This design was run with a modified .lib file in place of the original IHP SG13G2 PDK's. Gate delays, capacitances and power were changed (see the excerpt below), so these are not the results of the original IHP SG13G2. The PDK's .lef, .gds and wire RC files are unchanged.

[src/rtl/arbitro_pkg.sv]
// Shared constants for the button arbiter: FSM state encoding and the
// default timing values for the 50 MHz board clock.
package arbitro_pkg;

  localparam logic [1:0] ST_OCIOSO = 2'd0;
  localparam logic [1:0] ST_OFERTA = 2'd1;
  localparam logic [1:0] ST_ESPERA = 2'd2;

  // 50000 cycles at 50 MHz = 1 ms hold to count as a long press
  localparam int LONG_CICLOS_DEF = 50000;
  // 1000 cycles at 50 MHz = 20 us of silence after each accepted event
  localparam int COOLDOWN_DEF    = 1000;

endpackage

[src/rtl/arbitro_botoes_if.sv]
// Event handshake between the arbiter (master) and the game FSM (slave).
interface arbitro_botoes_if #(
  parameter int W_ID = 2
) ();

  logic            evt_valid;
  logic            evt_ready;
  logic [W_ID-1:0] evt_id;
  logic            evt_longo;

  modport master (output evt_valid, output evt_id, output evt_longo, input evt_ready);
  modport slave  (input evt_valid, input evt_id, input evt_longo, output evt_ready);

endinterface

[src/rtl/detector_pressao.sv]
// Per-button press detector: registers the debounced level, counts how long
// it is held and emits one-cycle short/long event pulses.
module detector_pressao #(
  parameter int W_CNT       = 16,
  parameter int LONG_CICLOS = 50000
) (
  input  logic clk,
  input  logic rst_n,
  input  logic botao_in,
  output logic b_q,
  output logic ev_curto,
  output logic ev_longo
);

  localparam logic [W_CNT-1:0] LIMITE    = W_CNT'(LONG_CICLOS);
  localparam logic [W_CNT-1:0] LIMITE_M1 = W_CNT'(LONG_CICLOS - 1);

  logic [W_CNT-1:0] cnt;

  // Input register plus hold counter that saturates at the long threshold
  always_ff @(posedge clk or negedge rst_n) begin
    if (!rst_n) begin
      b_q <= 1'b0;
      cnt <= '0;
    end else begin
      b_q <= botao_in;
      if (!b_q)
        cnt <= '0;
      else if (cnt != LIMITE)
        cnt <= cnt + 1'b1;
    end
  end

  // Long fires as the counter steps onto the threshold; short fires in the
  // cycle after b_q falls, while the counter still holds the press length
  always_comb begin
    ev_longo = b_q && (cnt == LIMITE_M1);
    ev_curto = !b_q && (cnt != '0) && (cnt < LIMITE);
  end

endmodule

[src/rtl/arbitro_botoes.sv]
// Button arbiter: turns N debounced buttons into single short/long events,
// keeps one pending event per button and serves them round-robin through a
// valid/ready handshake with a cooldown after every accepted event.
module arbitro_botoes
  import arbitro_pkg::*;
#(
  parameter int N_BOTOES    = 3,
  parameter int W_CNT       = 16,
  parameter int LONG_CICLOS = LONG_CICLOS_DEF,
  parameter int COOLDOWN    = COOLDOWN_DEF,
  parameter int W_ID        = $clog2(N_BOTOES)
) (
  input  logic                clk,
  input  logic                rst_n,
  input  logic [N_BOTOES-1:0] botoes_in,
  output logic                ocupado,
  arbitro_botoes_if.master    evt
);

  localparam int W_CD = $clog2(COOLDOWN + 2);

  logic [N_BOTOES-1:0] b_q;
  logic [N_BOTOES-1:0] ev_curto;
  logic [N_BOTOES-1:0] ev_longo;
  logic [N_BOTOES-1:0] ev_any;
  logic [N_BOTOES-1:0] pend;
  logic [N_BOTOES-1:0] pend_longo;
  logic [N_BOTOES-1:0] clr_mask;

  logic [1:0]      state;
  logic [W_ID-1:0] rr;
  logic [W_ID-1:0] id_q;
  logic            longo_q;
  logic            valid_q;
  logic [W_CD-1:0] cd;

  logic            gnt_any;
  logic [W_ID-1:0] gnt_id;
  logic            grant;
  int              idx;

  genvar g;
  generate
    for (g = 0; g < N_BOTOES; g++) begin : g_det
      detector_pressao #(
        .W_CNT      (W_CNT),
        .LONG_CICLOS(LONG_CICLOS)
      ) u_det (
        .clk     (clk),
        .rst_n   (rst_n),
        .botao_in(botoes_in[g]),
        .b_q     (b_q[g]),
        .ev_curto(ev_curto[g]),
        .ev_longo(ev_longo[g])
      );
    end
  endgenerate

  assign ocupado       = |b_q;
  assign ev_any        = ev_curto | ev_longo;
  assign evt.evt_valid = valid_q;
  assign evt.evt_id    = id_q;
  assign evt.evt_longo = longo_q;

  // Round-robin pick: first pending button searching upward from rr+1
  always_comb begin
    gnt_any = 1'b0;
    gnt_id  = '0;
    idx     = 0;
    for (int k = 1; k <= N_BOTOES; k++) begin
      idx = (int'(rr) + k) % N_BOTOES;
      if (!gnt_any && pend[idx]) begin
        gnt_any = 1'b1;
        gnt_id  = W_ID'(idx);
      end
    end
    grant    = (state == ST_OCIOSO) && gnt_any;
    clr_mask = '0;
    if (grant)
      clr_mask[gnt_id] = 1'b1;
  end

  // Pending flags: a new event always wins over the grant's clear and
  // overwrites the stored short/long kind
  always_ff @(posedge clk or negedge rst_n) begin
    if (!rst_n) begin
      pend       <= '0;
      pend_longo <= '0;
    end else begin
      pend <= (pend & ~clr_mask) | ev_any;
      for (int i = 0; i < N_BOTOES; i++)
        if (ev_any[i])
          pend_longo[i] <= ev_longo[i];
    end
  end

  // Offer FSM: grant from idle, hold the offer until accepted, then cool down
  always_ff @(posedge clk or negedge rst_n) begin
    if (!rst_n) begin
      state   <= ST_OCIOSO;
      valid_q <= 1'b0;
      id_q    <= '0;
      longo_q <= 1'b0;
      rr      <= W_ID'(N_BOTOES - 1);
      cd      <= '0;
    end else begin
      case (state)
        ST_OCIOSO: begin
          if (gnt_any) begin
            id_q    <= gnt_id;
            longo_q <= pend_longo[gnt_id];
            valid_q <= 1'b1;
            state   <= ST_OFERTA;
          end
        end
        ST_OFERTA: begin
          if (evt.evt_ready) begin
            valid_q <= 1'b0;
            rr      <= id_q;
            cd      <= W_CD'(COOLDOWN);
            state   <= (COOLDOWN > 0) ? ST_ESPERA : ST_OCIOSO;
          end
        end
        ST_ESPERA: begin
          cd <= cd - 1'b1;
          if (cd == W_CD'(1))
            state <= ST_OCIOSO;
        end
        default: begin
          state <= ST_OCIOSO;
        end
      endcase
    end
  end

endmodule

[src/flat_wrapper.sv]
// flat-port wrapper written by rule: the top's interface ports become plain ports
module arbitro_botoes_flat import arbitro_pkg::*;
#(
  parameter int N_BOTOES    = 3,
  parameter int W_CNT       = 16,
  parameter int LONG_CICLOS = LONG_CICLOS_DEF,
  parameter int COOLDOWN    = COOLDOWN_DEF,
  parameter int W_ID        = $clog2(N_BOTOES)
)
  (clk, rst_n, botoes_in, ocupado, evt_evt_valid, evt_evt_id, evt_evt_longo, evt_evt_ready);
  arbitro_botoes_if #(.W_ID(W_ID)) evt_i ();
  input  logic clk;
  input  logic rst_n;
  input  logic [N_BOTOES-1:0] botoes_in;
  output logic ocupado;
  output wire logic [$bits(evt_i.evt_valid)-1:0] evt_evt_valid;
  output wire logic [$bits(evt_i.evt_id)-1:0] evt_evt_id;
  output wire logic [$bits(evt_i.evt_longo)-1:0] evt_evt_longo;
  input wire logic [$bits(evt_i.evt_ready)-1:0] evt_evt_ready;
  assign evt_evt_valid = evt_i.evt_valid;
  assign evt_evt_id = evt_i.evt_id;
  assign evt_evt_longo = evt_i.evt_longo;
  assign evt_i.evt_ready = evt_evt_ready;
  arbitro_botoes #(.N_BOTOES(N_BOTOES), .W_CNT(W_CNT), .LONG_CICLOS(LONG_CICLOS), .COOLDOWN(COOLDOWN), .W_ID(W_ID)) u_core (.clk(clk), .rst_n(rst_n), .botoes_in(botoes_in), .ocupado(ocupado), .evt(evt_i));
endmodule
[config.mk]
export PLATFORM = ihp-sg13g2
export DESIGN_NAME = arbitro_botoes_flat
export DESIGN_NICKNAME = d
export VERILOG_FILES = /design/src/rtl/arbitro_pkg.sv /design/src/rtl/arbitro_botoes_if.sv /design/src/rtl/detector_pressao.sv /design/src/rtl/arbitro_botoes.sv /design/src/flat_wrapper.sv
export SDC_FILE = /design/constraint.sdc
export NUM_CORES = 1
export LEC_CHECK = 0
export ABC_AREA = 1
export BUFFER_PORTS_ARGS = -buffer_cell sg13g2_buf_4
export CELL_PAD_IN_SITES_DETAIL_PLACEMENT = 1
export CELL_PAD_IN_SITES_GLOBAL_PLACEMENT = 1
export CORE_ASPECT_RATIO = 1.5
export CORE_MARGIN = 18
export CORE_UTILIZATION = 40
export DETAILED_ROUTE_END_ITERATION = 10
export GPL_TIMING_DRIVEN = 0
export LIB_FILES = /design/modified/sg13g2_stdcell_typ_1p20V_25C.lib
export PLACE_DENSITY_LB_ADDON = 0.1
export SLEW_MARGIN = 40
export SYNTH_ARGS = -nofsm -noshare
export SYNTH_HDL_FRONTEND = slang
export SYNTH_SLANG_ARGS = --single-unit
[constraint.sdc]
create_clock -name clk -period 2.4 [get_ports clk]
set_input_delay 0.12 -clock clk [delete_from_list [all_inputs] [get_ports clk]]
set_output_delay 0.12 -clock clk [all_outputs]
set_load 0.1 [all_outputs]
[ihp-sg13g2_excerpts/config.mk]
# From ihp-sg13g2/config.mk (excerpt)
# The design's config.mk overrides what is set with ?=.
export DONT_USE_CELLS += \
sg13g2_lgcp_1 \
sg13g2_sighold \
sg13g2_slgcp_1 \
sg13g2_dfrbp_2
export MIN_ROUTING_LAYER    ?= Metal2
export MAX_ROUTING_LAYER    ?= Metal5
[ihp-sg13g2_excerpts/tech.lef]
# From ihp-sg13g2/lef/sg13g2_tech.lef (excerpt)
LAYER Metal1
  TYPE ROUTING ;
  DIRECTION HORIZONTAL ;
  PITCH 0.42 ;
  WIDTH 0.16 ;
END Metal1
LAYER Metal2
  TYPE ROUTING ;
  DIRECTION VERTICAL ;
  PITCH 0.48 ;
  WIDTH 0.20 ;
END Metal2
LAYER Metal3
  TYPE ROUTING ;
  DIRECTION HORIZONTAL ;
  PITCH 0.42 ;
  WIDTH 0.20 ;
END Metal3
LAYER Metal4
  TYPE ROUTING ;
  DIRECTION VERTICAL ;
  PITCH 0.48 ;
  WIDTH 0.20 ;
END Metal4
LAYER Metal5
  TYPE ROUTING ;
  DIRECTION HORIZONTAL ;
  PITCH 0.42 ;
  WIDTH 0.20 ;
END Metal5
# From ihp-sg13g2/lef/sg13g2_stdcell.lef (excerpt)
SITE CoreSite
  CLASS CORE ;
  SIZE 0.48 BY 3.78 ;
END CoreSite
[ihp-sg13g2_excerpts/setRC.tcl]
# From ihp-sg13g2/setRC.tcl (excerpt)
# kohm/um and pF/um, for estimates until the routed wires are extracted.
set_layer_rc -layer Metal2 -resistance 2.53519E-03 -capacitance 1.69121E-04
set_layer_rc -layer Metal3 -resistance 1.54329E-03 -capacitance 1.82832E-04
set_layer_rc -layer Metal4 -resistance 6.31424E-04 -capacitance 1.66454E-04
set_layer_rc -layer Metal5 -resistance 6.84051E-04 -capacitance 8.57431E-05
set_wire_rc -signal -resistance 2.07259E-03 -capacitance 1.73072E-04
set_wire_rc -clock -resistance 2.48603E-03 -capacitance 1.44812E-04
[ihp-sg13g2_excerpts/modified/cells.lib]
/* Modified .lib (not the original IHP SG13G2 values) */
/* Excerpt of the modified library that the flow read. It holds, for a selection of cell families,
   the type with the most total area after synthesis (run 1). Some cells of the worst setup path
   after layout (run 1) are included. Delay tables are given for some arcs of that path, cut to the
   rows and columns near its slews and loads. The other tables are samples, cut to their first index
   points. Other cells, attributes and tables are omitted. */
/* /design/modified/sg13g2_stdcell_typ_1p20V_25C.lib (modified) */
library (sg13g2_stdcell_typ_1p20V_25C) {
  delay_model : table_lookup;
  capacitive_load_unit (1,pf);
  leakage_power_unit : "1pW";
  time_unit : "1ns";
  voltage_unit : "1V";
  input_threshold_pct_fall : 50;
  input_threshold_pct_rise : 50;
  nom_voltage : 1.2;
  output_threshold_pct_fall : 50;
  output_threshold_pct_rise : 50;
  slew_lower_threshold_pct_fall : 20;
  slew_lower_threshold_pct_rise : 20;
  slew_upper_threshold_pct_fall : 80;
  slew_upper_threshold_pct_rise : 80;
  power_lut_template (POWER_7x7ds1) {
    variable_1 : input_transition_time;
    variable_2 : total_output_net_capacitance;
  }
  lu_table_template (TIMING_DELAY_7x7ds1) {
    variable_1 : input_net_transition;
    variable_2 : total_output_net_capacitance;
  }
  power_lut_template (passive_POWER_7x1ds1) {
    variable_1 : input_transition_time;
  }
  cell (sg13g2_a21oi_1) {
    area : 9.072;
    cell_leakage_power : 156.833;
    pin (Y) {
      direction : "output";
      function : "!((A1*A2)+B1)";
      max_capacitance : 0.3;
      timing () {
        related_pin : "A1";
        timing_sense : negative_unate;
        timing_type : combinational;
        cell_rise (TIMING_DELAY_7x7ds1) {
          index_1 ("0.0186, 0.0966");
          index_2 ("0.001, 0.0234");
          values ( \
            "0.0304916, 0.116157", \
            "0.0472211, 0.137255" \
          );
        }
      }
    }
    pin (A1) {
      direction : "input";
      capacitance : 0.00424963;
    }
    pin (A2) {
      direction : "input";
      capacitance : 0.00429978;
    }
    pin (B1) {
      direction : "input";
      capacitance : 0.00405839;
    }
  }
  cell (sg13g2_and3_1) {
    area : 12.7008;
    cell_leakage_power : 266.925;
    pin (X) {
      direction : "output";
      function : "(A*B*C)";
      max_capacitance : 0.3;
      timing () {
        related_pin : "A";
        timing_sense : positive_unate;
        timing_type : combinational;
        cell_rise (TIMING_DELAY_7x7ds1) {
          index_1 ("0.0186, 0.0966");
          index_2 ("0.001, 0.0234");
          values ( \
            "0.0719203, 0.132406", \
            "0.09736, 0.158254" \
          );
        }
      }
    }
    pin (A) {
      direction : "input";
      capacitance : 0.00327108;
    }
    pin (B) {
      direction : "input";
      capacitance : 0.00324359;
    }
    pin (C) {
      direction : "input";
      capacitance : 0.003254;
    }
  }
  cell (sg13g2_buf_4) {
    area : 14.5152;
    pin (X) {
      direction : "output";
      function : "A";
      max_capacitance : 1.2;
      timing () {
        related_pin : "A";
        timing_sense : positive_unate;
        timing_type : combinational;
        cell_rise (TIMING_DELAY_7x7ds1) {
          index_1 ("0.0186, 0.0966");
          index_2 ("0.0936, 0.156");
          values ( \
            "0.136219, 0.177159", \
            "0.176099, 0.216827" \
          );
        }
      }
    }
    pin (A) {
      direction : "input";
      capacitance : 0.00462769;
    }
  }
  cell (sg13g2_buf_8) {
    area : 23.5872;
    cell_leakage_power : 1177.57;
    pin (X) {
      direction : "output";
      function : "A";
      max_capacitance : 2.4;
      timing () {
        related_pin : "A";
        timing_sense : positive_unate;
        timing_type : combinational;
        cell_rise (TIMING_DELAY_7x7ds1) {
          index_1 ("0.0186, 0.0966");
          index_2 ("0.001, 0.1872");
          values ( \
            "0.0519595, 0.119701", \
            "0.087121, 0.155956" \
          );
        }
      }
    }
    pin (A) {
      direction : "input";
      capacitance : 0.0107072;
    }
  }
  cell (sg13g2_dfrbpq_1) {
    area : 48.9888;
    cell_leakage_power : 939.349;
    pin (Q) {
      direction : "output";
      function : "IQ";
      max_capacitance : 0.3;
      timing () {
        related_pin : "CLK";
        timing_sense : non_unate;
        timing_type : rising_edge;
        cell_rise (TIMING_DELAY_7x7ds1) {
          index_1 ("0.0186, 0.0966");
          index_2 ("0.001, 0.0234");
          values ( \
            "0.107855, 0.152874", \
            "0.133779, 0.179194" \
          );
        }
      }
    }
    pin (CLK) {
      direction : "input";
      capacitance : 0.00365598;
      internal_power () {
        rise_power (passive_POWER_7x1ds1) {
          index_1 ("0.0186, 0.0966");
          values ( \
            "0.00773276, 0.00746235" \
          );
        }
      }
    }
    pin (D) {
      direction : "input";
      capacitance : 0.0018739;
    }
    pin (RESET_B) {
      direction : "input";
      capacitance : 0.00671439;
    }
    ff (IQ,IQN) {
      clear : "RESET_B'";
      clocked_on : "CLK";
      next_state : "D";
    }
  }
  cell (sg13g2_inv_1) {
    area : 5.4432;
    cell_leakage_power : 92.6147;
    pin (Y) {
      direction : "output";
      function : "!(A)";
      max_capacitance : 0.3;
      timing () {
        related_pin : "A";
        timing_sense : negative_unate;
        timing_type : combinational;
        cell_fall (TIMING_DELAY_7x7ds1) {
          index_1 ("0.174, 0.3294");
          index_2 ("0.001, 0.0234");
          values ( \
            "0.0418376, 0.126073", \
            "0.0530935, 0.168357" \
          );
        }
      }
      internal_power () {
        related_pin : "A";
        rise_power (POWER_7x7ds1) {
          index_1 ("0.0186, 0.0966");
          index_2 ("0.001, 0.0234");
          values ( \
            "0.000911022, 0.00117152", \
            "0.000910752, 0.00102651" \
          );
        }
      }
    }
    pin (A) {
      direction : "input";
      capacitance : 0.00332624;
    }
  }
  cell (sg13g2_nand2_1) {
    area : 7.2576;
    cell_leakage_power : 125.931;
    pin (Y) {
      direction : "output";
      function : "!(A*B)";
      max_capacitance : 0.3;
      internal_power () {
        related_pin : "B";
        rise_power (POWER_7x7ds1) {
          index_1 ("0.0186, 0.0966");
          index_2 ("0.001, 0.0234, 0.039");
          values ( \
            "0.00151534, 0.00162995, 0.00161078", \
            "0.00139683, 0.0015242, 0.00152824" \
          );
        }
      }
    }
    pin (A) {
      direction : "input";
      capacitance : 0.00288593;
    }
    pin (B) {
      direction : "input";
      capacitance : 0.00297812;
    }
  }
  cell (sg13g2_nand3_1) {
    area : 9.072;
    pin (Y) {
      direction : "output";
      function : "!(A*B*C)";
      max_capacitance : 0.3;
      timing () {
        related_pin : "A";
        timing_sense : negative_unate;
        timing_type : combinational;
        cell_rise (TIMING_DELAY_7x7ds1) {
          index_1 ("0.0966, 0.174");
          index_2 ("0.001, 0.0234");
          values ( \
            "0.0315483, 0.0847155", \
            "0.0390672, 0.106575" \
          );
        }
      }
    }
    pin (A) {
      direction : "input";
      capacitance : 0.00287977;
    }
    pin (B) {
      direction : "input";
      capacitance : 0.00300949;
    }
    pin (C) {
      direction : "input";
      capacitance : 0.00297917;
    }
  }
  cell (sg13g2_nor2_1) {
    area : 7.2576;
    cell_leakage_power : 87.0697;
    pin (Y) {
      direction : "output";
      function : "!(A+B)";
      max_capacitance : 0.3;
      timing () {
        related_pin : "A";
        timing_sense : negative_unate;
        timing_type : combinational;
        cell_rise (TIMING_DELAY_7x7ds1) {
          index_1 ("0.0186, 0.0966, 0.174");
          index_2 ("0.001, 0.0234, 0.039");
          values ( \
            "0.0348168, 0.143521, 0.218038", \
            "0.0544568, 0.169353, 0.24412", \
            "0.0651284, 0.191893, 0.267614" \
          );
        }
      }
    }
    pin (A) {
      direction : "input";
      capacitance : 0.00316231;
    }
    pin (B) {
      direction : "input";
      capacitance : 0.00303582;
    }
  }
  cell (sg13g2_o21ai_1) {
    area : 9.072;
    cell_leakage_power : 113.976;
    pin (Y) {
      direction : "output";
      function : "!((A1+A2)*B1)";
      max_capacitance : 0.3;
      timing () {
        related_pin : "A1";
        timing_sense : negative_unate;
        timing_type : combinational;
        cell_rise (TIMING_DELAY_7x7ds1) {
          index_1 ("0.0186, 0.0966, 0.174");
          index_2 ("0.001, 0.0234");
          values ( \
            "0.0534732, 0.178902", \
            "0.0762786, 0.204826", \
            "0.0911072, 0.227012" \
          );
        }
      }
    }
    pin (A1) {
      direction : "input";
      capacitance : 0.00455159;
    }
    pin (A2) {
      direction : "input";
      capacitance : 0.00450981;
    }
    pin (B1) {
      direction : "input";
      capacitance : 0.004333;
    }
  }
  cell (sg13g2_or3_1) {
    area : 12.7008;
    cell_leakage_power : 120.704;
    pin (X) {
      direction : "output";
      function : "(A+B+C)";
      max_capacitance : 0.3;
      timing () {
        related_pin : "A";
        timing_sense : positive_unate;
        timing_type : combinational;
        cell_rise (TIMING_DELAY_7x7ds1) {
          index_1 ("0.0186, 0.0966, 0.174");
          index_2 ("0.001, 0.0234, 0.039");
          values ( \
            "0.0438984, 0.089894, 0.119617", \
            "0.0717006, 0.117964, 0.14766", \
            "0.0906025, 0.137609, 0.167279" \
          );
        }
      }
    }
    pin (A) {
      direction : "input";
      capacitance : 0.00303525;
    }
    pin (B) {
      direction : "input";
      capacitance : 0.00295733;
    }
    pin (C) {
      direction : "input";
      capacitance : 0.0028116;
    }
  }
}
The following results are with the modified .lib, not the original.
Use of the excerpt's cells after synthesis (run 1)
- cells by type (library cell ; number ; total area (um^2)):
    dfrbpq_1 ; 75 ; 3674.2
    nand2_1 ; 95 ; 689.5
    inv_1 ; 83 ; 451.8
    nand3_1 ; 38 ; 344.7
    nor2_1 ; 40 ; 290.3
    a21oi_1 ; 25 ; 226.8
    o21ai_1 ; 21 ; 190.5
    and3_1 ; 3 ; 38.1
    buf_8 ; 1 ; 23.6
    or3_1 ; 1 ; 12.7
    types not in the excerpt (16) ; 92 ; 948.9
    all cells ; 474 ; 6891.0

Cell delays on the worst setup path of the routed design (run 1)
Loads are pin plus wire capacitance. Wire resistance can move a delay away from a plain table lookup.
- path type: reg-to-output
- clock arrival at the launching flip-flop: 0.3021 ns
- arcs (library cell ; arc ; edges ; wire delay to the input (ns) ; input transition (ns) ; fanout ; load capacitance (pF) ; cell delay (ns)):
    dfrbpq_1 ; CLK to Q ; rise to rise ; 0.0000 ; 0.0273 ; 1 ; 0.0114 ; 0.1315
    buf_8 ; A to X ; rise to rise ; 0.0001 ; 0.0381 ; 3 ; 0.0199 ; 0.0676
    buf_1 ; A to X ; rise to rise ; 0.0002 ; 0.0223 ; 8 ; 0.0509 ; 0.1796
    inv_1 ; A to Y ; rise to fall ; 0.0002 ; 0.1970 ; 3 ; 0.0142 ; 0.0958
    buf_1 ; A to X ; fall to fall ; 0.0001 ; 0.0719 ; 8 ; 0.0396 ; 0.1554
    nand3_1 ; A to Y ; fall to rise ; 0.0006 ; 0.1186 ; 1 ; 0.0070 ; 0.0490
    buf_4 ; A to X ; rise to rise ; 0.0001 ; 0.0388 ; 1 ; 0.1033 ; 0.1519
- data arrival time: 1.1358 ns
- required time: 2.2800 ns
- slack: 1.1442 ns

The following results are with the modified .lib, not the original.
==> results of run 1 <==
[synth_stat cells (5+ instances only)]
cell type  instances  share of area
nand2_1           95           0.10
dfrbpq_1          75           0.53
nand2b_1           9          0.012
o21ai_1           21          0.028
nor2b_1            6         0.0079
nor2_1            40          0.042
nor3_1            24          0.032
nand3_1           38          0.050
nand3b_1           7          0.013
nor2_2             7          0.011
nor4_1             7          0.011
a21oi_1           25          0.033
nand4_1           13          0.021
nand2_2            5         0.0079
inv_1             83          0.066
[report_power, final]
group / switching, W / total [W] / internal, W
clock: 0.000500 / 0.00117 / 0.000664
sequential: 0.0000727 / 0.00137 / 0.00130
combinational: 0.000409 / 0.000545 / 0.000136
[flip-flops by register name, indices dropped and copies added (netlist names)]
name and cells:
u_core.g_det.u_det.cnt 48, u_core.cd 10, u_core.g_det.u_det.b_q 3, u_core.pend 3
u_core.pend_longo 3, u_core.evt.evt_id 2, u_core.rr 2, u_core.state 2
u_core.evt.evt_longo 1, u_core.evt.evt_valid 1
[worst min path at each step]
| stage | start | endpoint | cells after the start |
|---|---|---|---|
| after CTS | rst_n | u_core.cd[3] | 2 |
| after floorplan | botoes_in[0] | u_core.g_det[0].u_det.b_q | 0 |
| after global placement | u_core.cd[7] | u_core.cd[7] | 2 |
| after global routing | rst_n | u_core.cd[3] | 2 |
| after detailed placement | u_core.cd[7] | u_core.cd[7] | 2 |
| final | rst_n | u_core.pend[2] | 2 |
[cells by family after synthesis]
logic type	synth area share
buf+inv	0.0721
simple gates	0.323
compound gates	0.0716
flops	0.533
[critical path, stage by stage, from the launching register on]
cell	delay [ns]
dfrbpq_1	0.13
buf_8	0.07
buf_1	0.18
inv_1	0.10
buf_1	0.16
nand3_1	0.05
buf_4	0.15
[layer usage]
layer	track usage	vias up	part of all wire
Metal1	-	1712	-
Metal2	0.176	1468	0.62
Metal3	0.0849	48	0.36
Metal4	0.00175	3	0.021
Metal5	0	-	0.00082
[per-stage QoR]
step                power, W  setup WS [ns]   util
floorplan            0.00176           1.56      -
global placement     0.00190           1.41  0.416
detailed placement   0.00192           1.29  0.423
CTS                  0.00312           1.09  0.473
global route         0.00324           1.01  0.473
finish               0.00308           1.14  0.473
[area by class of cell]
cell class | count | area share
Sequential cell | 75 | 0.459
Clock inverter | 5 | 0.00340
Multi-Input combinational cell | 312 | 0.340
Timing Repair Buffer | 31 | 0.0417
Clock buffer | 17 | 0.0937
Buffer | 4 | 0.00567
Inverter | 83 | 0.0565
==> summary.txt, run 1 <==
Run status
  – Status: complete, but fails checks
  – Failing checks: max-fanout violations

Routing
  – Total number of vias: 3,231
  – ANT nets after route: 0
  – Drt total wl: ~12,000 µm
  – # DRC: 0
  – Drt first-iter violations: 130
  – Metal4 routed WL: ~260 µm
  – Metal3 wire length: between 4000 and 5000 µm
  – DR pass1 iterations: 4
  – Metal2 wire length: around 7500 µm
  – Drt wl/cell: around 23 µm
  – Vias per cell: approximately 6.1

Placed design
  – I/O Buffers: 10
  – Post-placement cell count: approximately 500
  – Dpl hpwl: a little over 9000 µm
  – Placed cell area: roughly 7200 µm²
  – Placer Congestion: ~0.45

Critical path
  – CP endpoint: ocupado
  – R2R setup slack: between 1 and 1.5 ns
  – Crit-path max FO: 8
  – Critical Path Start: u_core.g_det[1].u_det.b_q
  – Critical Path RT: roughly 2.3 ns
  – Type of origin of the critical path: register
  – Critical path start-end classification: reg2out
  – Crit path capture type: output pin
  – WP data arrival: around 1.1 ns
  – R2r endpoint: u_core.g_det[1].u_det.cnt[13]
  – R2R depth: 10
  – RR Startpoint: u_core.g_det[1].u_det.cnt[0]

Finish
  – Share of cells above drive strength 1: 0.0816
  – Nets: 530
  – Most common cell after layout, fill and taps aside: nand2_1
  – Ant diodes: 0
  – Final std cells w/o fill: 527
  – Sequential standard cell area: 3670 µm²
  – Multi-input logic area: 2720 µm²
  – Filler instances: about 1,200
  – Final Cell Area: ~8000 µm²
  – Area grow syn2layout: 16.1%
  – Most frequent cells in the layout: 95 x nand2_1, 88 x inv_1, 75 x dfrbpq_1

Clocking
  – Postcts setup bufs: 0
  – Post-CTS sizing: 0
  – H-tree levels: 4
  – Hold_buf cts: 4
  – Clock Root Buffer: buf_8
  – CTS Buf Count: 17
  – Worst-path clk slew: roughly 0.03 ns
  – TritonCTS clock tree: done
  – Clk buf depth: 2
  – Worst-skew pair later-pin latency: around 0.3 ns
  – Total clock sinks: 75

Floorplan
  – I/O pins: 11
  – Die extent in x: around 140 µm
  – Placeable Area: ~17,000 µm²
  – Tapcell Cnt: 0
  – Die height: between 150 and 200 µm
  – Die ar.: 28,200 µm²
  – Initial Util: 0.407
  – # rows: 42

Timing
  – Max-fanout violation count: 1
  – Clock skew: between 0.01 and 0.015 ns
  – Setup TNS: 0 ns
  – Worst slew margin: 0.888
  – F_max: about 800 MHz
  – RSZ-0062 raised after global routing: false
  – Worst Tran Pin Value: 0.280 ns
  – Setup violators final: 0
  – Hold slack: 0.139 ns
  – Final hold violation count: 0
  – Min cycle time layout: 1.26 ns
  – Final slew viol count: 0
  – Period utilization: 0.523

Synth
  – Sequential fraction of the synthesis area: 0.533
  – Synth warn: 1
  – Net Count, Synth: 480
  – Yosys reg bits: 75
  – Avg Cell Area, Syn: about 15 µm²
  – Post-synth cell types: 26
  – Ys flop type: dfrbpq_1
  – Synth Instances: roughly 470
  – Post-synthesis cell area: 6890 µm²

Power
  – Power Dens Cells: 385 nW/µm²
  – Worst IR Drop VDD: about 8.7 mV
  – Cell leakage power: between 600 and 700 nW

Global routing
  – Vias in the first global route: approximately 3,300
  – Initial antenna violation count: 0
  – Total congestion overflow: 0
  – Largest net degree at the start of global routing: 17
  – Total GRT Usage: 0.0634
  – First-pass GRT wire length: between 20,000 and 25,000 µm

Min path
  – Hold crit path type: in2async

Job
  – Max-Cap Viols: 0
No activity file was read; power rests on OpenSTA's default activity.
==> run 2: changes to the inputs <==
--- a/config.mk
+++ b/config.mk
@@ -5,7 +5,7 @@
 export SDC_FILE = /design/constraint.sdc
 export NUM_CORES = 1
 export LEC_CHECK = 0
-export ABC_AREA = 1
+export ABC_AREA = 0
 export BUFFER_PORTS_ARGS = -buffer_cell sg13g2_buf_4
 export CELL_PAD_IN_SITES_DETAIL_PLACEMENT = 1
 export CELL_PAD_IN_SITES_GLOBAL_PLACEMENT = 1
==> constraint.sdc (replaced) <==
create_clock -name clk -period 1.1 [get_ports clk]
set_input_delay 0.055 -clock clk [delete_from_list [all_inputs] [get_ports clk]]
set_output_delay 0.055 -clock clk [all_outputs]
set_load 0.1 [all_outputs]
The following results are with the modified .lib, not the original.
==> summary.txt, run 2 <==
Finish
  – Top flop regs: u_core.g_det.u_det.cnt (48), u_core.cd (10)
  – Most common cell after layout, fill and taps aside: dfrbpq_1
  – Reg with most FFs: u_core.g_det.u_det.cnt
  – Share of cells above drive strength 1: 0.0741 (-0.00752)
  – Final core occ: 0.483 (+0.0105)
  – Most frequent cells in the layout: 75 x dfrbpq_1, 41 x and2_1, 30 x nand2_1
  – Ant diodes: 0 (unchanged)
  – Filler instances: 1,047 (-12%)
  – Area grow syn2layout: 17.1%
  – Final std cells w/o fill: 432 (-18%)
  – Nets: 435 (-18%)
  – Max reg flops: 48 (unchanged)
  – Final Cell Area: 7910 µm² (-1.1%)

Clocking
  – TritonCTS clock tree: done
  – CTS Buf Count: 17 (unchanged)
  – Worst-path clk slew: 0.03 ns (about the same)
  – Total clock sinks: 75 (unchanged)
  – H-tree levels: 4 (unchanged)
  – Worst-skew pair later-pin latency: 0.31 ns (about the same)
  – Clk buf depth: 2 (unchanged)
  – Clock Root Buffer: buf_8

Timing
  – Worst Tran Pin Value: 0.287 ns (+0.00690 ns)
  – Setup violators final: 0 (unchanged)
  – Setup TNS: 0 ns (unchanged)
  – Final slew viol count: 0 (unchanged)
  – F_max: 989 MHz
  – Min cycle time layout: slightly above 1 ns
  – Final hold violation count: 0 (unchanged)
  – Period utilization: 0.920
  – Worst slew margin: 0.886 (-0.00275)
  – Max-fanout violation count: 1 (unchanged)
  – RSZ-0062 raised after global routing: false
  – Clock skew: 0.0202 ns (+0.00924 ns)

Placed design
  – Post-placement cell count: 405 (-19%)
  – Placed cell area: 7050 µm² (-1.6%)
  – Placer Congestion: 0.470 (+3.8%)
  – I/O Buffers: 10 (unchanged)
  – Dpl hpwl: 8440 µm (-9.7%)

Routing
  – ANT nets after route: 0 (unchanged)
  – Drt wl/cell: 26.9 µm (+17%)
  – DR pass1 iterations: 4 (unchanged)
  – Drt first-iter violations: 93 (-28%)
  – Drt total wl: 11,600 µm (-4.4%)
  – # DRC: 0 (unchanged)
  – Total number of vias: 2,797 (-13%)
  – Vias per cell: 6.47 (+5.6%)

Floorplan
  – I/O pins: 11 (unchanged)
  – Initial Util: 0.413 (+0.00541)
  – # rows: 41 (-2.4%)
  – Die extent in x: 142 µm (-0.74%)
  – Die height: 195 µm (-0.81%)
  – Die ar.: 27,700 µm² (-1.5%)
  – Placeable Area: 16,400 µm² (-3.3%)
  – Tapcell Cnt: 0 (unchanged)

Synth
  – Synth warn: 1 (unchanged)
  – Mux contribution to synthesized area: 0.0134 (+0.0134)
  – Largest family of logic cells by synthesized area: simple AND/OR/NAND/NOR gates
  – Ys flop type: dfrbpq_1
  – Synth area leaders: dfrbpq_1 54%, xnor2_1 6.2%, and2_1 5.5%
  – Yosys top cell area share: 0.544 (+0.0107)
  – Post-synthesis cell area: 6760 µm² (-2.0%)
  – Cell with the most instances after synthesis: dfrbpq_1
  – Net Count, Synth: 381 (-21%)
  – Post-synth cell types: 29 (+12%)
  – Avg Cell Area, Syn: 18.0 µm² (+24%)
  – Simple-gate share of the synthesized area: 0.267 (-0.0563)
  – Synth Instances: 375 (-21%)
  – Area leader, netlist: dfrbpq_1
  – Yosys reg bits: 75 (unchanged)
  – Sequential fraction of the synthesis area: 0.544 (+0.0107)
  – XOR/XNOR Fraction of Synth Area: 0.101 (+0.101)
  – Post-synthesis compound-gate area fraction: 0.0575 (-0.0141)
  – Post-synth top cells: 75 x dfrbpq_1, 41 x and2_1, 30 x nand2_1, 29 x xnor2_1, 23 x o21ai_1

Global routing
  – Total congestion overflow: 0 (unchanged)
  – Total GRT Usage: 0.0615 (-0.00196)
  – Largest net degree at the start of global routing: 17 (unchanged)
  – First-pass GRT wire length: 19,000 µm (-6.2%)
  – Initial antenna violation count: 0 (unchanged)
  – Vias in the first global route: 2,937 (-12%)

Run status
  – Status: complete, but fails checks
  – Failing checks: max-fanout violations

Critical path
  – Type of origin of the critical path: register
  – Crit path capture type: register
  – Critical path start-end classification: reg2reg
  – Crit-path max FO: 8 (unchanged)
  – Critical Path RT: 1.32 ns (-0.96 ns)
  – WP data arrival: 1.23 ns (+0.09 ns)

Power
  – Power Dens Cells: 836 nW/µm² (+120%)
  – Cell leakage power: 602 nW (-0.16%)
  – Worst IR Drop VDD: 7.76 mV (-11%)

Min path
  – Hold crit path type: in2async

Job
  – Max-Cap Viols: 0 (unchanged)
[run 2: cell types whose count changed after synthesis, sizes merged, moves of 9 or more]
cell   delta
nand2    -70
nor3     -14
xnor2    +29
and2     +40
nand3    -16
or4       +9
xor2     +18
nor2     -32
inv      -72
a21oi    -16
[run 2: stage by stage]
| stage | total power, W | hold slack (ns) | worst slack [ns] |
|---|---|---|---|
| finish | 0.00661 | 0.0626 | 0.0885 |
| global route | 0.00693 | 0.0408 | 0.00285 |
| CTS | 0.00668 | 0.0549 | 0.0558 |
| detailed placement | 0.00407 | 0.133 | 0.0561 |
| global placement | 0.00401 | 0.132 | 0.0508 |
| floorplan | 0.00373 | 0.0772 | 0.184 |
[run 2: worst max-delay path, stage by stage (launching register included)]
cell	delay [ns]
dfrbpq_1	0.17
nand4_1	0.18
nor3_2	0.25
nand4_1	0.13
xnor2_1	0.14
and2_1	0.07
[run 2: per-layer routing]
metal | wire length (µm) | track usage | part of all wire
Metal5 | 0 | 0 | 0
Metal2 | 6840 | 0.162 | 0.59
Metal4 | 98 | 0 | 0.0084
Metal3 | 4690 | 0.0907 | 0.40
[run 2: report_power, final]
| part | internal (W) | total (W) | switching [W] |
|---|---|---|---|
| logic | 0.000305 | 0.00103 | 0.000722 |
| registers | 0.00283 | 0.00303 | 0.000193 |
| clock network | 0.00145 | 0.00256 | 0.00111 |
| total | 0.00459 | 0.00661 | 0.00202 |
[run 2: kinds of logic (layout without fill, tap and decap cells)]
| group | after synthesis | after routing |
|---|---|---|
| muxes | 5 | 5 |
| and+or+nand+nor | 190 | 190 |
| xor gates and xnor gates | 47 | 47 |
| DFF | 75 | 75 |
| AOI/OAI and AO/OA | 40 | 40 |
| buffers and inverters | 18 | 75 |
[run 2: repair_timing]
action,4_1_cts,5_1_grt
endpoints found under the setup margin,0,5
setup buffers,0,1
hold endpoints to repair,7,0
resized for setup,0,2
hold buffers,4,0
[run 2: worst paths after layout]
path / start / to / slack [ns] / cells after the start
max in group asynchronous: rst_n / u_core.cd[5] / 0.40 / 4
min: rst_n / u_core.g_det[1].u_det.cnt[7] / 0.06 / 2
min in group clk: botoes_in[1] / u_core.g_det[1].u_det.b_q / 0.19 / 2
max: u_core.g_det[1].u_det.cnt[1] / u_core.g_det[1].u_det.cnt[15] / 0.09 / 5
min reg2reg: u_core.g_det[2].u_det.b_q / u_core.g_det[2].u_det.cnt[13] / 0.20 / 1
max reg2reg: u_core.g_det[1].u_det.cnt[1] / u_core.g_det[1].u_det.cnt[15] / 0.09 / 5
[run 2: layout make-up]
class	count	area, µm²	share of cell area
sequential	75	3670	0.464
multi-input combinational	282	2980	0.377
clock buffer	17	749	0.0947
timing repair buffer	35	363	0.0459
inverter	11	59.9	0.00757
buffer	7	58.1	0.00734
clock inverter	5	27.2	0.00344
==> run 3: changes to the inputs <==
==> constraint.sdc (replaced) <==
create_clock -name clk -period 1 [get_ports clk]
set_input_delay 0.05 -clock clk [delete_from_list [all_inputs] [get_ports clk]]
set_output_delay 0.05 -clock clk [all_outputs]
set_load 0.05 [all_outputs]
The following results are with the modified .lib, not the original.
==> summary.txt, run 3 (synthesized netlist as in run 2, its figures left out) <==
Routing
  – Metal3 wire length: 4690 µm (about the same)
  – Drt first-iter violations: 86 (-7.5%)
  – Total number of vias: 2,831 (+1.2%)
  – DR pass1 iterations: 4 (unchanged)
  – Metal2 wire length: 6960 µm (+1.8%)
  – # DRC: 0 (unchanged)
  – Drt total wl: 11,800 µm (+1.1%)
  – Metal4 routed WL: 91 µm (-7.1%)
  – Drt wl/cell: 26.6 µm (-0.94%)
  – Vias per cell: 6.42 (-0.85%)
  – ANT nets after route: 0 (unchanged)

Placed design
  – Post-Place Worst Slack: -0.0389 ns (-0.0950 ns)
  – I/O Buffers: 10 (unchanged)
  – Post-placement cell count: 405 (unchanged)
  – Placer Congestion: 0.470 (unchanged)
  – Dpl hpwl: 8440 µm (unchanged)

Min path
  – Hold crit path type: in2async

Clocking
  – TritonCTS clock tree: done
  – Worst-skew pair later-pin latency: 0.32 ns (about the same)
  – Worst-path clk slew: 0.03 ns (about the same)
  – Total clock sinks: 75 (unchanged)
  – Clock Root Buffer: buf_8
  – CTS Buf Count: 17 (unchanged)
  – H-tree levels: 4 (unchanged)
  – Clk buf depth: 2 (unchanged)

Critical path
  – Bufs and invs on worst path: 2 (+2)
  – Sequence of cells on the critical path: nand4_1, buf_4, nor4_2, buf_1, xor2_1, and2_1
  – Critical path start-end classification: reg2reg
  – RR Startpoint: u_core.g_det[0].u_det.cnt[2]
  – Critical Path RT: 1.22 ns (-0.10 ns)
  – Slowest stage cell, crit path: nor4_2
  – R2R depth: 6 (+1)
  – Crit-path max FO: 4 (-4)
  – R2r endpoint: u_core.g_det[0].u_det.cnt[12]
  – Max stage delay on crit path: 0.18 ns (-0.07 ns)
  – WP data arrival: 1.21 ns (-0.02 ns)
  – Type of origin of the critical path: register
  – Crit path capture type: register
  – Family with the most delay on the worst path: simple AND/OR/NAND/NOR gates
  – R2R setup slack: 0.005 ns (-0.08 ns)

Floorplan
  – Die height: 195 µm (unchanged)
  – Placeable Area: 16,400 µm² (unchanged)
  – # rows: 41 (unchanged)
  – I/O pins: 11 (unchanged)
  – Tapcell Cnt: 0 (unchanged)
  – Die extent in x: 142 µm (unchanged)
  – Die ar.: 27,700 µm² (unchanged)
  – Initial Util: 0.413 (unchanged)

Timing
  – Clock skew: 0.0222 ns (+0.00197 ns)
  – Final slew viol count: 0 (unchanged)
  – Final hold violation count: 0 (unchanged)
  – RSZ-0062 raised after global routing: true
  – Hold slack: 0.0505 ns (-0.0120 ns)
  – Max-fanout violation count: 1 (unchanged)
  – Min cycle time layout: 0.995 ns (-0.0164 ns)
  – Setup TNS: 0 ns (unchanged)
  – F_max: 1000 MHz (+1.6%)
  – Period utilization: 0.995 (+0.0756)
  – Final WS setup: 0.00491 ns (-0.0836 ns)
  – Setup violators final: 0 (unchanged)
  – Worst slew margin: 0.886 (+0.000921)
  – Worst Tran Pin Value: 0.285 ns (-0.00231 ns)

Global routing
  – Largest net degree at the start of global routing: 17 (unchanged)
  – Initial antenna violation count: 0 (unchanged)
  – Total congestion overflow: 0 (unchanged)
  – First-pass GRT wire length: 19,000 µm (+0.15%)
  – Total GRT Usage: 0.0616 (+0.000144)
  – Vias in the first global route: 2,937 (unchanged)

Finish
  – Area grow syn2layout: 18.5%
  – Share of cells above drive strength 1: 0.0907 (+0.0166)
  – Max reg flops: 48 (unchanged)
  – Filler instances: 1,039 (-0.76%)
  – Nets: 444 (+2.1%)
  – Reg with most FFs: u_core.g_det.u_det.cnt
  – Top flop regs: u_core.g_det.u_det.cnt (48), u_core.cd (10)
  – Most common cell after layout, fill and taps aside: dfrbpq_1
  – Ant diodes: 0 (unchanged)
  – Final std cells w/o fill: 441 (+2.1%)
  – Most frequent cells in the layout: 71 x dfrbpq_1, 41 x and2_1, 33 x buf_1

Run status
  – Status: complete, but fails checks
  – Failing checks: max-fanout violations

Power
  – Cell leakage power: 600 nW (-0.41%)
  – Power Dens Cells: 897 nW/µm² (+7.3%)
  – Worst IR Drop VDD: 11.0 mV (+42%)

Job
  – Max-Cap Viols: 0 (unchanged)
==> run 3: cell count changes in the layout (fill, tap and decap cells not counted) <==
cell	before	now
nor3_1	9	8
dfrbpq_1	75	71
nor3_2	2	3
buf_1	27	33
buf_4	11	12
buf_2	0	2
dfrbpq_2	0	4
==> run 3: worst max path at each step <==
stage	to	depth (start not counted)	startpoint
2_1_floorplan	u_core.g_det[0].u_det.cnt[15]	5	u_core.g_det[0].u_det.cnt[0]
6_report	u_core.g_det[0].u_det.cnt[12]	6	u_core.g_det[0].u_det.cnt[2]
5_1_grt	u_core.g_det[0].u_det.cnt[15]	6	u_core.g_det[0].u_det.cnt[2]
4_1_cts	u_core.g_det[0].u_det.cnt[15]	5	u_core.g_det[0].u_det.cnt[1]
3_3_place_gp	u_core.g_det[0].u_det.cnt[11]	5	u_core.g_det[0].u_det.cnt[0]
3_5_place_dp	u_core.g_det[2].u_det.cnt[2]	4	rst_n
==> run 3: routing by layer <==
layer	vias to the layer above	global-route usage	part of all wire
Metal5	-	0	0.00085
Metal4	2	0	0.0077
Metal3	18	0.0907	0.40
Metal2	1324	0.163	0.59
Metal1	1487	-	-
==> run 3: where the power goes <==
part	switching, W	internal (W)
sequential	0.000210	0.00312
combinational	0.000692	0.000338
clock	0.00122	0.00160
==> run 3: worst reg2reg max path: cells and delay by family, from the launching register on <==
kind | cells | stage delay (ns)
and+or+nand+nor | 3 | 0.39
DFF | 1 | 0.14
xor gates and xnor gates | 1 | 0.14
buffers and inverters | 2 | 0.25
==> run 3: area by class of cell <==
cell class / instances / area [µm²] / share of cell area
flip-flops and latches: 75 / 3680 / 0.460
multi-input cells: 282 / 2990 / 0.373
clock buffers: 17 / 749 / 0.0936
repair buffers: 44 / 439 / 0.0549
inverters: 11 / 59.9 / 0.00748
plain buffers: 7 / 58.1 / 0.00725
clock inverters: 5 / 27.2 / 0.00340
==> run 3: through the flow <==
| stage | cell area [µm²] | utilization | total power (W) |
|---|---|---|---|
| after floorplan | 6760 | - | 0.00400 |
| after global placement | 6900 | 0.422 | 0.00431 |
| after detailed placement | 7050 | 0.430 | 0.00437 |
| after CTS | 7910 | 0.483 | 0.00724 |
| after global routing | 8000 | 0.489 | 0.00752 |
| final | 8000 | 0.489 | 0.00718 |
==> run 3: repair_timing <==
action	CTS	global route
endpoints found under the hold margin	7	0
resized for setup	2	6
setup buffers	0	10
pin swaps	3	7
hold buffers	4	0
setup endpoints to repair	7	19
